[config.mk]
export PLATFORM = ihp-sg13g2
export DESIGN_NAME = adv7513_video_timing
export DESIGN_NICKNAME = d
export VERILOG_FILES = /design/src/rtl/adv7513_pkg.sv /design/src/rtl/adv7513_sync_delay.sv /design/src/rtl/adv7513_video_timing.sv
export SDC_FILE = /design/constraint.sdc
export NUM_CORES = 1
export LEC_CHECK = 0
export BUFFER_PORTS_ARGS = -buffer_cell sg13g2_buf_2
export CAP_MARGIN = 20
export CORE_ASPECT_RATIO = 1.75
export CORE_MARGIN = 25
export CORE_UTILIZATION = 30
export DETAILED_ROUTE_END_ITERATION = 8
export GPL_ROUTABILITY_DRIVEN = 0
export GPL_TIMING_DRIVEN = 1
export PLACE_DENSITY = 0.51
export SETUP_SLACK_MARGIN = 0.5
export SYNTH_ARGS = -nofsm -noshare
export SYNTH_HDL_FRONTEND = slang
export SYNTH_SLANG_ARGS = --single-unit
[constraint.sdc]
create_clock -name clk -period 2.45 [get_ports clk]
set_clock_uncertainty 0.2 [all_clocks]
set_input_delay 0.245 -clock clk [delete_from_list [all_inputs] [get_ports clk]]
set_output_delay 0.245 -clock clk [all_outputs]
set_load 0.1 [all_outputs]
[src/rtl/adv7513_pkg.sv]
// adv7513_pkg: shared constants and types for the ADV7513 video timing block.
//   - RGB_W / CNT_W  : pixel data width and h/v counter width
//   - P720_* / P480_*: 1280x720p60 and 640x480p60 timing sets
//   - state_t        : sequencer state encoding
//   - bar_color()    : 8-bar colour lookup used by the optional test pattern
package adv7513_pkg;

    localparam int RGB_W = 24;
    localparam int CNT_W = 12;

    // 1280x720p60, 74.25 MHz pixel clock, positive syncs
    localparam int P720_H_ACTIVE = 1280;
    localparam int P720_H_FP     = 110;
    localparam int P720_H_SYNC   = 40;
    localparam int P720_H_BP     = 220;
    localparam int P720_V_ACTIVE = 720;
    localparam int P720_V_FP     = 5;
    localparam int P720_V_SYNC   = 5;
    localparam int P720_V_BP     = 20;

    // 640x480p60, 25.175 MHz pixel clock, negative syncs
    localparam int P480_H_ACTIVE = 640;
    localparam int P480_H_FP     = 16;
    localparam int P480_H_SYNC   = 96;
    localparam int P480_H_BP     = 48;
    localparam int P480_V_ACTIVE = 480;
    localparam int P480_V_FP     = 10;
    localparam int P480_V_SYNC   = 2;
    localparam int P480_V_BP     = 33;

    typedef enum logic [1:0] {
        s_idle  = 2'd0,
        s_run   = 2'd1,
        s_drain = 2'd2
    } state_t;

    // white, yellow, cyan, green, magenta, red, blue, black
    function automatic logic [RGB_W-1:0] bar_color(input logic [2:0] bar);
        logic [RGB_W-1:0] c;
        case (bar)
            3'd0:    c = 24'hFFFFFF;
            3'd1:    c = 24'hFFFF00;
            3'd2:    c = 24'h00FFFF;
            3'd3:    c = 24'h00FF00;
            3'd4:    c = 24'hFF00FF;
            3'd5:    c = 24'hFF0000;
            3'd6:    c = 24'h0000FF;
            default: c = 24'h000000;
        endcase
        return c;
    endfunction

endpackage

[src/rtl/adv7513_sync_delay.sv]
// adv7513_sync_delay: fixed-depth shift register with asynchronous clear.
// Used to delay the raw sync/enable bits (and, with the test pattern
// enabled, the pixel column) by the frame source's read latency.
//   clk   in          clock
//   reset in          asynchronous active-high clear of every stage
//   din   in  WIDTH   value entering the pipeline
//   dout  out WIDTH   din delayed by DEPTH clocks (DEPTH >= 1)
module adv7513_sync_delay #(
    parameter int DEPTH = 2,
    parameter int WIDTH = 3
) (
    input  logic             clk,
    input  logic             reset,
    input  logic [WIDTH-1:0] din,
    output logic [WIDTH-1:0] dout
);

    logic [WIDTH-1:0] stage [DEPTH];

    always_ff @(posedge clk or posedge reset) begin
        if (reset) begin
            for (int i = 0; i < DEPTH; i++) stage[i] <= '0;
        end else begin
            stage[0] <= din;
            for (int i = 1; i < DEPTH; i++) stage[i] <= stage[i-1];
        end
    end

    assign dout = stage[DEPTH-1];

endmodule

[src/rtl/adv7513_video_timing.sv]
// adv7513_video_timing: parallel video timing generator for the ADV7513.
// Starts once the init stage raises enable, requests pixels by (x,y) from
// the frame source, absorbs PIXEL_LATENCY clocks of read latency and emits
// HS/VS/DE aligned to the returned RGB data.
//
// Optional build macro ADV7513_TEST_PATTERN_EN adds input test_mode, which
// replaces rgb_in with an internal 8-bar colour pattern.
//
// Ports:
//   clk          in   pixel clock
//   reset        in   asynchronous active-high reset
//   enable       in   level enable from the init stage
//   rgb_in       in   {R,G,B}, valid PIXEL_LATENCY clocks after pix_req
//   test_mode    in   (macro only) select colour bars
//   pix_req      out  pixel request, high in the active region
//   pix_x/pix_y  out  requested column/row, 0 when not requesting
//   frame_start  out  pulse with the first request of each frame
//   hdmi_d       out  RGB to the transmitter, 0 outside DE
//   hdmi_hs/vs   out  syncs, polarity set by HS_POL/VS_POL
//   hdmi_de      out  data enable
//   running      out  high while in s_run
//
// state   | meaning
// s_idle  | counters held at 0, nothing requested
// s_run   | counters free-run, frames generated continuously
// s_drain | finish the current frame, then flush PIXEL_LATENCY clocks
module adv7513_video_timing
    import adv7513_pkg::*;
#(
    parameter int   H_ACTIVE      = P720_H_ACTIVE,
    parameter int   H_FP          = P720_H_FP,
    parameter int   H_SYNC        = P720_H_SYNC,
    parameter int   H_BP          = P720_H_BP,
    parameter int   V_ACTIVE      = P720_V_ACTIVE,
    parameter int   V_FP          = P720_V_FP,
    parameter int   V_SYNC        = P720_V_SYNC,
    parameter int   V_BP          = P720_V_BP,
    parameter logic HS_POL        = 1'b1,
    parameter logic VS_POL        = 1'b1,
    parameter int   PIXEL_LATENCY = 2
) (
    input  logic             clk,
    input  logic             reset,
    input  logic             enable,
    input  logic [RGB_W-1:0] rgb_in,
`ifdef ADV7513_TEST_PATTERN_EN
    input  logic             test_mode,
`endif
    output logic             pix_req,
    output logic [CNT_W-1:0] pix_x,
    output logic [CNT_W-1:0] pix_y,
    output logic             frame_start,
    output logic [RGB_W-1:0] hdmi_d,
    output logic             hdmi_hs,
    output logic             hdmi_vs,
    output logic             hdmi_de,
    output logic             running
);

    localparam int H_TOTAL = H_ACTIVE + H_FP + H_SYNC + H_BP;
    localparam int V_TOTAL = V_ACTIVE + V_FP + V_SYNC + V_BP;

    localparam logic [CNT_W-1:0] H_LAST   = CNT_W'(H_TOTAL - 1);
    localparam logic [CNT_W-1:0] V_LAST   = CNT_W'(V_TOTAL - 1);
    localparam logic [CNT_W-1:0] H_ACT    = CNT_W'(H_ACTIVE);
    localparam logic [CNT_W-1:0] V_ACT    = CNT_W'(V_ACTIVE);
    localparam logic [CNT_W-1:0] HS_START = CNT_W'(H_ACTIVE + H_FP);
    localparam logic [CNT_W-1:0] HS_END   = CNT_W'(H_ACTIVE + H_FP + H_SYNC);
    localparam logic [CNT_W-1:0] VS_START = CNT_W'(V_ACTIVE + V_FP);
    localparam logic [CNT_W-1:0] VS_END   = CNT_W'(V_ACTIVE + V_FP + V_SYNC);
    localparam logic [3:0]       FLUSH_INIT = 4'(PIXEL_LATENCY - 1);

    state_t           state, state_nx;
    logic [CNT_W-1:0] h_cnt, v_cnt, h_nx, v_nx, h_adv, v_adv;
    logic             flushing, flush_nx;
    logic [3:0]       flush_cnt, flush_cnt_nx;
    logic             line_end, frame_end;
    logic             active, req_c, hs_c, vs_c;
    logic             raw_hs, raw_vs;
    logic             dly_hs, dly_vs, dly_de;
    logic [RGB_W-1:0] pix_data;

    assign line_end  = (h_cnt == H_LAST);
    assign frame_end = line_end && (v_cnt == V_LAST);
    assign h_adv     = line_end ? '0 : h_cnt + 1'b1;
    assign v_adv     = !line_end ? v_cnt : ((v_cnt == V_LAST) ? '0 : v_cnt + 1'b1);

    always_ff @(posedge clk or posedge reset) begin
        if (reset) begin
            state     <= s_idle;
            h_cnt     <= '0;
            v_cnt     <= '0;
            flushing  <= 1'b0;
            flush_cnt <= '0;
        end else begin
            state     <= state_nx;
            h_cnt     <= h_nx;
            v_cnt     <= v_nx;
            flushing  <= flush_nx;
            flush_cnt <= flush_cnt_nx;
        end
    end

    // The flush is a sub-phase of s_drain: counters sit at 0 after the
    // frame wrap while the pipeline empties.
    always_comb begin
        state_nx     = state;
        h_nx         = h_cnt;
        v_nx         = v_cnt;
        flush_nx     = flushing;
        flush_cnt_nx = flush_cnt;
        case (state)
            s_idle: begin
                h_nx         = '0;
                v_nx         = '0;
                flush_nx     = 1'b0;
                flush_cnt_nx = '0;
                if (enable) state_nx = s_run;
            end
            s_run: begin
                h_nx = h_adv;
                v_nx = v_adv;
                if (!enable) begin
                    state_nx = s_drain;
                    // enable dropped on the very last clock of a frame
                    if (frame_end) begin
                        flush_nx     = 1'b1;
                        flush_cnt_nx = FLUSH_INIT;
                    end
                end
            end
            s_drain: begin
                if (flushing) begin
                    if (flush_cnt == '0) begin
                        state_nx = s_idle;
                        flush_nx = 1'b0;
                    end else begin
                        flush_cnt_nx = flush_cnt - 1'b1;
                    end
                end else begin
                    h_nx = h_adv;
                    v_nx = v_adv;
                    if (frame_end) begin
                        flush_nx     = 1'b1;
                        flush_cnt_nx = FLUSH_INIT;
                    end
                end
            end
            default: state_nx = s_idle;
        endcase
    end

    assign running = (state == s_run);

    assign active = (state != s_idle) && !flushing;
    assign req_c  = active && (h_cnt < H_ACT) && (v_cnt < V_ACT);
    assign hs_c   = active && (h_cnt >= HS_START) && (h_cnt < HS_END);
    assign vs_c   = active && (v_cnt >= VS_START) && (v_cnt < VS_END);

    always_ff @(posedge clk or posedge reset) begin
        if (reset) begin
            pix_req     <= 1'b0;
            pix_x       <= '0;
            pix_y       <= '0;
            frame_start <= 1'b0;
            raw_hs      <= 1'b0;
            raw_vs      <= 1'b0;
        end else begin
            pix_req     <= req_c;
            pix_x       <= req_c ? h_cnt : '0;
            pix_y       <= req_c ? v_cnt : '0;
            frame_start <= req_c && (h_cnt == '0) && (v_cnt == '0);
            raw_hs      <= hs_c;
            raw_vs      <= vs_c;
        end
    end

    // pix_req doubles as the raw DE; it leaves the delay line on the same
    // clock that rgb_in for that request is valid.
    adv7513_sync_delay #(
        .DEPTH (PIXEL_LATENCY),
        .WIDTH (3)
    ) u_sync_dly (
        .clk   (clk),
        .reset (reset),
        .din   ({raw_hs, raw_vs, pix_req}),
        .dout  ({dly_hs, dly_vs, dly_de})
    );

`ifdef ADV7513_TEST_PATTERN_EN
    logic [CNT_W-1:0] dly_x;
    logic [CNT_W+2:0] x_times8;
    logic [2:0]       bar_idx;

    adv7513_sync_delay #(
        .DEPTH (PIXEL_LATENCY),
        .WIDTH (CNT_W)
    ) u_x_dly (
        .clk   (clk),
        .reset (reset),
        .din   (pix_x),
        .dout  (dly_x)
    );

    assign x_times8 = {dly_x, 3'b000};
    assign bar_idx  = 3'(x_times8 / (CNT_W + 3)'(H_ACTIVE));
    assign pix_data = test_mode ? bar_color(bar_idx) : rgb_in;
`else
    assign pix_data = rgb_in;
`endif

    always_ff @(posedge clk or posedge reset) begin
        if (reset) begin
            hdmi_hs <= ~HS_POL;
            hdmi_vs <= ~VS_POL;
            hdmi_de <= 1'b0;
            hdmi_d  <= '0;
        end else begin
            hdmi_hs <= dly_hs ? HS_POL : ~HS_POL;
            hdmi_vs <= dly_vs ? VS_POL : ~VS_POL;
            hdmi_de <= dly_de;
            hdmi_d  <= dly_de ? pix_data : '0;
        end
    end

endmodule

Yosys cells after proc, flatten, opt, wreduce, memory -nomap -nowiden
Index checks and enable logic that the tools add are counted.
{"block": "totals", "mem_bits_ro": 0, "word_cells": 86, "n_memories": 0, "output_inout_bits": 54, "ram_bits": 0, "latch_bits": 0, "reg_bits": 92}
{"block": "classes", "n_bitwise": 0, "order_cmp": 6, "n_div": 0, "reduce_logical": 21, "n_eq_ne": 11, "shift": 0, "mul": 0, "n_mux": 28, "addsub": 3}
{"op": "12-bit 2-to-1 mux", "count": 7}
{"op": "12-bit one-hot mux with 3 select lines", "count": 2}
{"op": "12-bit by 1-bit adder with 12-bit output, second input constant", "count": 2}
{"op": "12-bit logical NOT", "count": 2}
{"op": "12-bit by 10-bit less-than comparator with 1-bit output, second input constant", "count": 2}
{"op": "12-bit by 11-bit less-than comparator with 1-bit output, second input constant", "count": 2}
{"op": "24-bit 2-to-1 mux", "count": 1}
{"op": "4-bit 2-to-1 mux", "count": 4}
{"op": "12-bit by 10-bit == test with 1-bit output, second input constant", "count": 1}
{"op": "12-bit by 11-bit == test with 1-bit output, second input constant", "count": 1}
{"op": "12-bit by 10-bit greater-or-equal comparator with 1-bit output, second input constant", "count": 1}
{"op": "12-bit by 11-bit greater-or-equal comparator with 1-bit output, second input constant", "count": 1}
{"op": "4-bit one-hot mux with 3 select lines", "count": 1}
{"op": "1-bit logical AND", "count": 10}
{"op": "2-bit inequality test, second input constant", "count": 5}
{"op": "2-bit 2-to-1 mux", "count": 4}
{"op": "1-bit 2-to-1 mux", "count": 7}
{"op": "2-bit one-hot mux with 3 select lines", "count": 1}
{"op": "3-bit AND reduction", "count": 2}
{"op": "4-bit logical NOT", "count": 1}
{"op": "4-bit AND reduction", "count": 1}
{"op": "4-bit by 1-bit subtractor with 4-bit output, second input constant", "count": 1}
{"op": "3-bit inequality test, second input constant", "count": 1}
{"op": "1-bit one-hot mux with 3 select lines", "count": 1}
{"op": "8 further kinds", "count": 8}

Longest topological paths before layout
Gate-level depths: netlist (run 1).
{"block": "logic_depth", "ltp_word": 6, "ltp_mapped": 8}

Modules after synthesis
A second synthesis (run 1) with hierarchy kept.
{"block": "hier_totals", "cells_unflattened": 339, "hier_area_um2": 6771.3}
{"mod": "adv7513_video_timing", "area_per_inst_um2": 6448.3, "seq_area_each_um2": 4066.1, "n_inst": 1, "cells_per_inst": 329}
{"mod": "adv7513_sync_delay", "area_per_inst_um2": 323.0, "seq_area_each_um2": 293.9, "n_inst": 1, "cells_per_inst": 10}

Least setup slack after synthesis (run 1)
OpenSTA, ideal clock, no wires.
{"block": "synth_path", "kind": "register -> register", "startpoint": "reg state[0]", "endpoint": "reg v_cnt[3]", "setup_slack_ns": 0.649, "n_path_buf": 0, "path_stages_with_launch": 7, "setup_time_ns": 0.128, "arrival_ns": 1.472, "path_cell_list": "dfrbpq_1 inv_1 nor2_1 nor2b_1 nor3_2 nand2_1 a22oi_1"}
{"block": "synth_via", "elab_chain_len": 3}
{"item": "start: declaration", "line_no": "adv7513_video_timing.sv:73", "source": "state_t state, state_nx;"}
{"item": "start signal: assignment", "line_no": "adv7513_video_timing.sv:90", "source": "state <= s_idle;"}
{"item": "start signal: assignment", "line_no": "adv7513_video_timing.sv:96", "source": "state <= state_nx;"}
{"item": "2-bit by 1-bit == test with 1-bit output (*)"}
{"item": "via running", "line_no": "adv7513_video_timing.sv:57", "source": "output logic running"}
{"item": "3-bit nonzero test (no source line)"}
{"item": "2-bit AND reduction (no source line)"}
{"item": "end signal: assignment", "line_no": "adv7513_video_timing.sv:98", "source": "v_cnt <= v_nx;"}
{"item": "end: declaration", "line_no": "adv7513_video_timing.sv:74", "source": "logic [CNT_W-1:0] h_cnt, v_cnt, h_nx, v_nx, h_adv, v_adv;"}
Mark *: on every way through the listed nets, which the timed path passes. The rest lies on a longest branch.
A chain may end at the register's enable or synchronous reset.

Worst setup path in the final report (run 1)
{"block": "layout_path", "startpoint": "reg h_cnt[7]", "endpoint": "reg v_cnt[6]"}
{"block": "layout_via", "elab_chain_len": 4}
{"item": "start: declaration", "line_no": "adv7513_video_timing.sv:74"}
{"item": "start signal: assignment", "line_no": "adv7513_video_timing.sv:97", "source": "h_cnt <= h_nx;"}
{"item": "12-bit by 11-bit == test with 1-bit output (*)", "line_no": "adv7513_video_timing.sv:83", "source": "assign line_end = (h_cnt == H_LAST);"}
{"item": "12-bit 2-to-1 mux (*)", "line_no": "adv7513_video_timing.sv:86", "source": "assign v_adv = !line_end ? v_cnt : ((v_cnt == V_LAST) ? '0 : v_cnt + 1'b1);"}
{"item": "12-bit 2-to-1 mux", "line_no": "adv7513_video_timing.sv:133", "source": "if (flushing) begin"}
{"item": "12-bit one-hot mux with 3 select lines (*)", "line_no": "adv7513_video_timing.sv:112", "source": "case (state)"}
Mark *: on every way between the ends. The rest lies on a longest branch, timed or not. The select of a mux whose other input is x is not followed.

==> flow_summary.toml, run 1 <==
[floorplanning]
start_util_pct = 31.0
well_tap_count = 0
dieArea_um2 = 41500
core_um2 = 22500
die_h_um = 252
ios = 81
rows = 52
die_x_um = 165

[grt]
groute.usage.overall_pct = 4.75
use_metal4_pct = 0.0763
grt_pass1_vias = 3045
grt.busiest_layer = "Metal2"
gr-total-overflow = 0
grt_use_metal3_pct = 6.91
antenna_found_initial = 0
grt_pass1_wl_mm = 21.5
grt_use_metal2_pct = 12.6
grt_max_degree = 17

[finish]
syn_to_final_growth_pct = 28.8
antenna_cells = 0
layout-drive-gt1-share_pct = 22.0
num-nets-final = 523

[min_path]
hold_path_depth = 0
hp-start = "u_sync_dly.stage[3]"
min_to = "u_sync_dly.dout[0]"
hp-class = "register to register"

[route]
totalWireLength_mm = 14.0
vias_per_cell = 5.80
initialDrtViolationCount = 137
dr_total_vias = 2907
drt.antenna.violating_nets = 0
wire_per_inst_um = 28.0
firstDrtPassIters = 4
drc = 0

[synthesis]
yosys.area.top_type = "dfrbpq_1"
syn-mean-instance-area_um2 = 19.7
synthFlopType = "dfrbpq_1"
ys_types = 33
yosysSeqAreaShare_pct = 62.6
netlist_area_um2 = 6960
synth_most_common_cell = "dfrbpq_1"
postSynthCellCount = 353
synth_commonest_cells = "dfrbpq_1, and2_1, nor2_1"
yosys-top-cells-area = "dfrbpq_1, and2_1, nor2_1"
ys_warn_count = 1
ys_seq_elements = 89
synth_top_area_share_pct = 62.6

[setup_path]
cpPeakStageDelay_ns = 0.25
reg2regPathDepth = 7
path_cells = "nor4_2, nor2b_2, and2_2, and2_1, or2_1, buf_1, a22oi_1"
crit_family = "simple AND/OR/NAND/NOR gates"
crit_path_end_kind = "register"
cp.required_ns = 2.41
path_class = "register to register"
crit_slowest_cell = "dfrbpq_1"
cp_num_buf_inv = 1
reg2reg_setup_slack_ns = 0.79
cp_max_fo = 8
reg2reg_from = "h_cnt[7]"
worstSetupStartpointType = "register"
r2r-end = "v_cnt[6]"
worst_ep_arrival_time_ns = 1.62

[timing]
rsz0062_at_grt = "false"
worst_slack_ns = 0.794
hold_viol_final = 1
finalMaxSlewViolations = 0
max_freq_mhz = 604
final-setup-viol-count = 0
relSlewSlack_pct = 84.9
drv_fanout = 1
fin_hold_ws_ns = -0.00213
period_needed_ns = 1.66
tns_ns = 0
fin_crit_sh_pct = 67.6
tightest_slew_ns = 0.379

[run_status]
status = "finished, violations left"
violations = "hold timing, fanout limit"

[power]
p_leak_nw = 909
ir_drop_v = 0.00623
powerDensity_nw_per_um2 = 537

[clock_tree]
clock-sinks = 89
cts_setup_buffers = 0
cts_tree = "built"
clockBufferDepth = 2
cts_hold_buffers = 31
cts_root_buffer = "buf_8"
clk_latency_ns = 0.29
cts_resized = 0
numCtsBuffers = 17
path_clk_slew_ns = 0.03
cts_max_level = 4

[place]
dp_hpwl_mm = 10.6
place_ws_ns = 0.793
place.port_buffers = 77

[flow_run]
maxCapViolCount = 0
==> registers in the layout (all words and copies together) (netlist names), 2 cells and up <==
register,count
flush_cnt,4
v_cnt,12
u_sync_dly.dout,3
pix_x,11
state,2
pix_y,10
h_cnt,12
hdmi_d,24
u_sync_dly.stage,3
==> cells in the final DEF, fill, tap and decap left out, drive strengths merged, types with 11 or more instances in the layout <==
cell / instances
a21oi: 17
nand3: 11
nor2: 31
and2: 58
nand2: 22
inv: 25
dfrbpq: 89
buf: 123
dlygate4sd3: 31
o21ai: 17
==> where the power goes <==
group / switching, mW / total, mW / internal (mW)
sequential: 0.0585 / 2.29 / 2.23
clock: 0.447 / 1.43 / 0.984
combinational: 0.834 / 1.10 / 0.261
total: 1.34 / 4.82 / 3.48
==> layout make-up <==
cell class                 count  area [um^2]
clock buffer                  17          749
inverter                      18         99.8
clock inverter                 7         38.1
multi-input combinational    230         2280
sequential                    89         4360
timing repair buffer         137         1420
fill                        1349        13500
tie                            3         21.8
==> worst reg2reg max path, stage delays in order (launching register included) <==
cell and delay [ns]:
dfrbpq_1 0.25, nor4_2 0.19, nor2b_2 0.16, and2_2 0.14, and2_1 0.13, or2_1 0.18
buf_1 0.19, a22oi_1 0.08
==> per-stage QoR <==
step           utilization (%)  instances  total power, mW  instance area (um^2)
2_1_floorplan                -        355             3.19                  6980
3_3_place_gp              34.2        446             3.39                  7670
3_5_place_dp              34.2        446             3.39                  7670
4_1_cts                   39.9        501             4.86                  8960
5_1_grt                   39.9        501             5.01                  8960
6_report                  39.9        501             4.82                  8960
==> layer usage <==
layer / wire length, um / vias up
Metal5: 0 / -
Metal4: 338 / 0
Metal3: 6070 / 46
Metal2: 7610 / 1312
Metal1: - / 1549
==> how the worst max path moves through the flow <==
stage | from | to | cells after the start
6_report | h_cnt[7] | v_cnt[6] | 7
5_1_grt | h_cnt[7] | v_cnt[6] | 7
4_1_cts | h_cnt[7] | v_cnt[9] | 7
3_5_place_dp | h_cnt[7] | v_cnt[9] | 7
3_3_place_gp | h_cnt[7] | v_cnt[9] | 7
2_1_floorplan | state[0] | v_cnt[3] | 6
==> cell families (layout without fill, tap and decap cells) <==
| family | count (synthesis) | in the layout | synth area share [%] |
|---|---|---|---|
| AO/OA/AOI/OAI | 47 | 47 | 6.67 |
| buffers and inverters | 33 | 179 | 4.51 |
| other | 1 | 3 | 0.104 |
| flip-flops | 89 | 89 | 62.6 |
| XOR/XNOR | 13 | 13 | 2.71 |
| AND/OR/NAND/NOR | 168 | 168 | 22.9 |
| multiplexers | 2 | 2 | 0.521 |
Power figures use the tool's default switching activity.
==> run 2, diff against run 1 <==
- clock period: 2.45 -> 1.7 ns (I/O delays scaled with it)
==> flow_summary.toml, run 2 (synthesized netlist as in run 1, its figures left out) <==
[run_status]
status = "finished, violations left"
violations = "hold timing, fanout limit"

[route]
drc = 0
dr_total_vias = 3360
drt.antenna.violating_nets = 0
firstDrtPassIters = 4
wire_per_inst_um = 26.9
initialDrtViolationCount = 129
vias_per_cell = 5.72
totalWireLength_mm = 15.8

[setup_path]
reg2reg_setup_slack_ns = 0.30
worstSetupEndpoint = "h_cnt[10]"
crit_slowest_cell = "dfrbpq_2"
setup.worst_path.start = "h_cnt[2]"
worstSetupStartpointType = "register"
critPathMostFrequentCell = "buf_1"
r2r-end = "h_cnt[10]"
path_cells = "buf_1, and3_2, nand3_1, buf_4, buf_1, nor3_2, buf_1, xnor2_1, nor2_2"
crit_path_end_kind = "register"
cpPeakStageDelay_ns = 0.19
worst_ep_arrival_time_ns = 1.39
cp.required_ns = 1.69
cp_max_fo = 4
path_class = "register to register"
reg2reg_from = "h_cnt[2]"
reg2regPathDepth = 9

[timing]
max_freq_mhz = 715
finalMaxSlewViolations = 0
period_needed_ns = 1.40
fin_crit_sh_pct = 82.2
rsz0062_at_grt = "true"
drv_fanout = 1
relSlewSlack_pct = 90.7
final-setup-viol-count = 0
tightest_slew_ns = 0.233
tns_ns = 0
fin_hold_ws_ns = -0.000192
hold_viol_final = 1

[place]
place_inst = 456
place.port_buffers = 77
dp_hpwl_mm = 11.1

[power]
p_leak_nw = 854
powerDensity_nw_per_um2 = 747
power.net_switching_mw = 2.10
ir_drop_v = 0.0120
pwr-share-comb_pct = 27.1
clockPowerShare_pct = 28.7
pwr-share-seq_pct = 44.2
swShare_pct = 28.0
p_int_mw = 5.39

[min_path]
hold_path_depth = 0
hp-class = "register to register"

[floorplanning]
die_x_um = 165
dieArea_um2 = 41500
rows = 52
core_um2 = 22500
die_h_um = 252
ios = 81
well_tap_count = 0
start_util_pct = 31.0

[grt]
grt_pass1_wl_mm = 23.9
grt_max_degree = 17
gr-total-overflow = 0
groute.usage.overall_pct = 5.27
grt_pass1_vias = 3380
antenna_found_initial = 0

[clock_tree]
numCtsBuffers = 17
clock-sinks = 89
cts_tree = "built"
cts_root_buffer = "buf_8"
cts_max_level = 4
path_clk_slew_ns = 0.03
clk_latency_ns = 0.30
clockBufferDepth = 2

[finish]
layout.cells.most_common = "buf_2"
layout-drive-gt1-share_pct = 30.8
stdcell_count = 587
largest_register_ff_count = 24
reg_top3 = "hdmi_d x24, h_cnt x12, v_cnt x12"
antenna_cells = 0
largest-register = "hdmi_d"
num-nets-final = 601
syn_to_final_growth_pct = 44.0
mostFrequentLayoutCells = "buf_2, buf_1, dfrbpq_1"

[flow_run]
maxCapViolCount = 0
## run 2: worst min-delay path by stage
stage	slack [ns]	endpoint	from
after floorplan	-0.02	hdmi_hs	u_sync_dly.dout[2]
after global placement	-0.02	hdmi_hs	u_sync_dly.dout[2]
after detailed placement	-0.02	u_sync_dly.stage[4]	raw_vs
after CTS	0.003	u_sync_dly.stage[4]	raw_vs
after global routing	0.009	u_sync_dly.stage[4]	raw_vs
final	-0.0002	u_sync_dly.stage[4]	raw_vs
## run 2: worst max-delay path, delay by kind of cell, from the launching register on
kind / cells / cell delay, ns
XOR/XNOR: 1 / 0.10
flip-flops: 1 / 0.19
buffers and inverters: 4 / 0.38
AND/OR/NAND/NOR: 4 / 0.42
## run 2: stage by stage
step           setup WS, ns  area, um^2  util, %  total power, mW
2_1_floorplan         0.326        7050        -             4.63
3_3_place_gp          0.143        7820     34.8             4.94
3_5_place_dp          0.167        7820     34.8             4.95
4_1_cts               0.312        9820     43.7             7.39
5_1_grt               0.212       10000     44.6             7.76
6_report              0.302       10000     44.6             7.49
## run 2: final cells by class
type	instances	area (um^2)
fillers	1327	12400
inverters	18	118
clock inverters	7	38.1
multi-input cells	230	2370
tie cells	3	21.8
clock buffers	25	807
flip-flops and latches	89	4390
repair buffers	215	2280
## run 2: per-layer routing
metal | GRT usage, % | routed length, um | part of all wire, % | vias to the layer above
Metal1 | - | - | - | 1721
Metal3 | 7.56 | 6580 | 42 | 74
Metal4 | 0.142 | 402 | 2.6 | 0
Metal2 | 14.1 | 8780 | 56 | 1565
Metal5 | 0 | 0 | 0 | -
## run 2: power groups by stage
stage	logic [mW]	clock network, mW	registers [mW]
floorplan	0.621	0	4.01
global placement	1.61	0	3.34
detailed placement	1.61	0	3.34
CTS	1.90	2.18	3.31
global route	2.15	2.29	3.32
finish	2.03	2.15	3.31
## run 2: repair_timing
action | CTS | global route
endpoints found under the setup margin | 49 | 53
pin swaps | 26 | 24
hold buffers | 29 | 1
resized for setup | 43 | 19
hold endpoints to repair | 30 | 3
setup buffers | 58 | 11
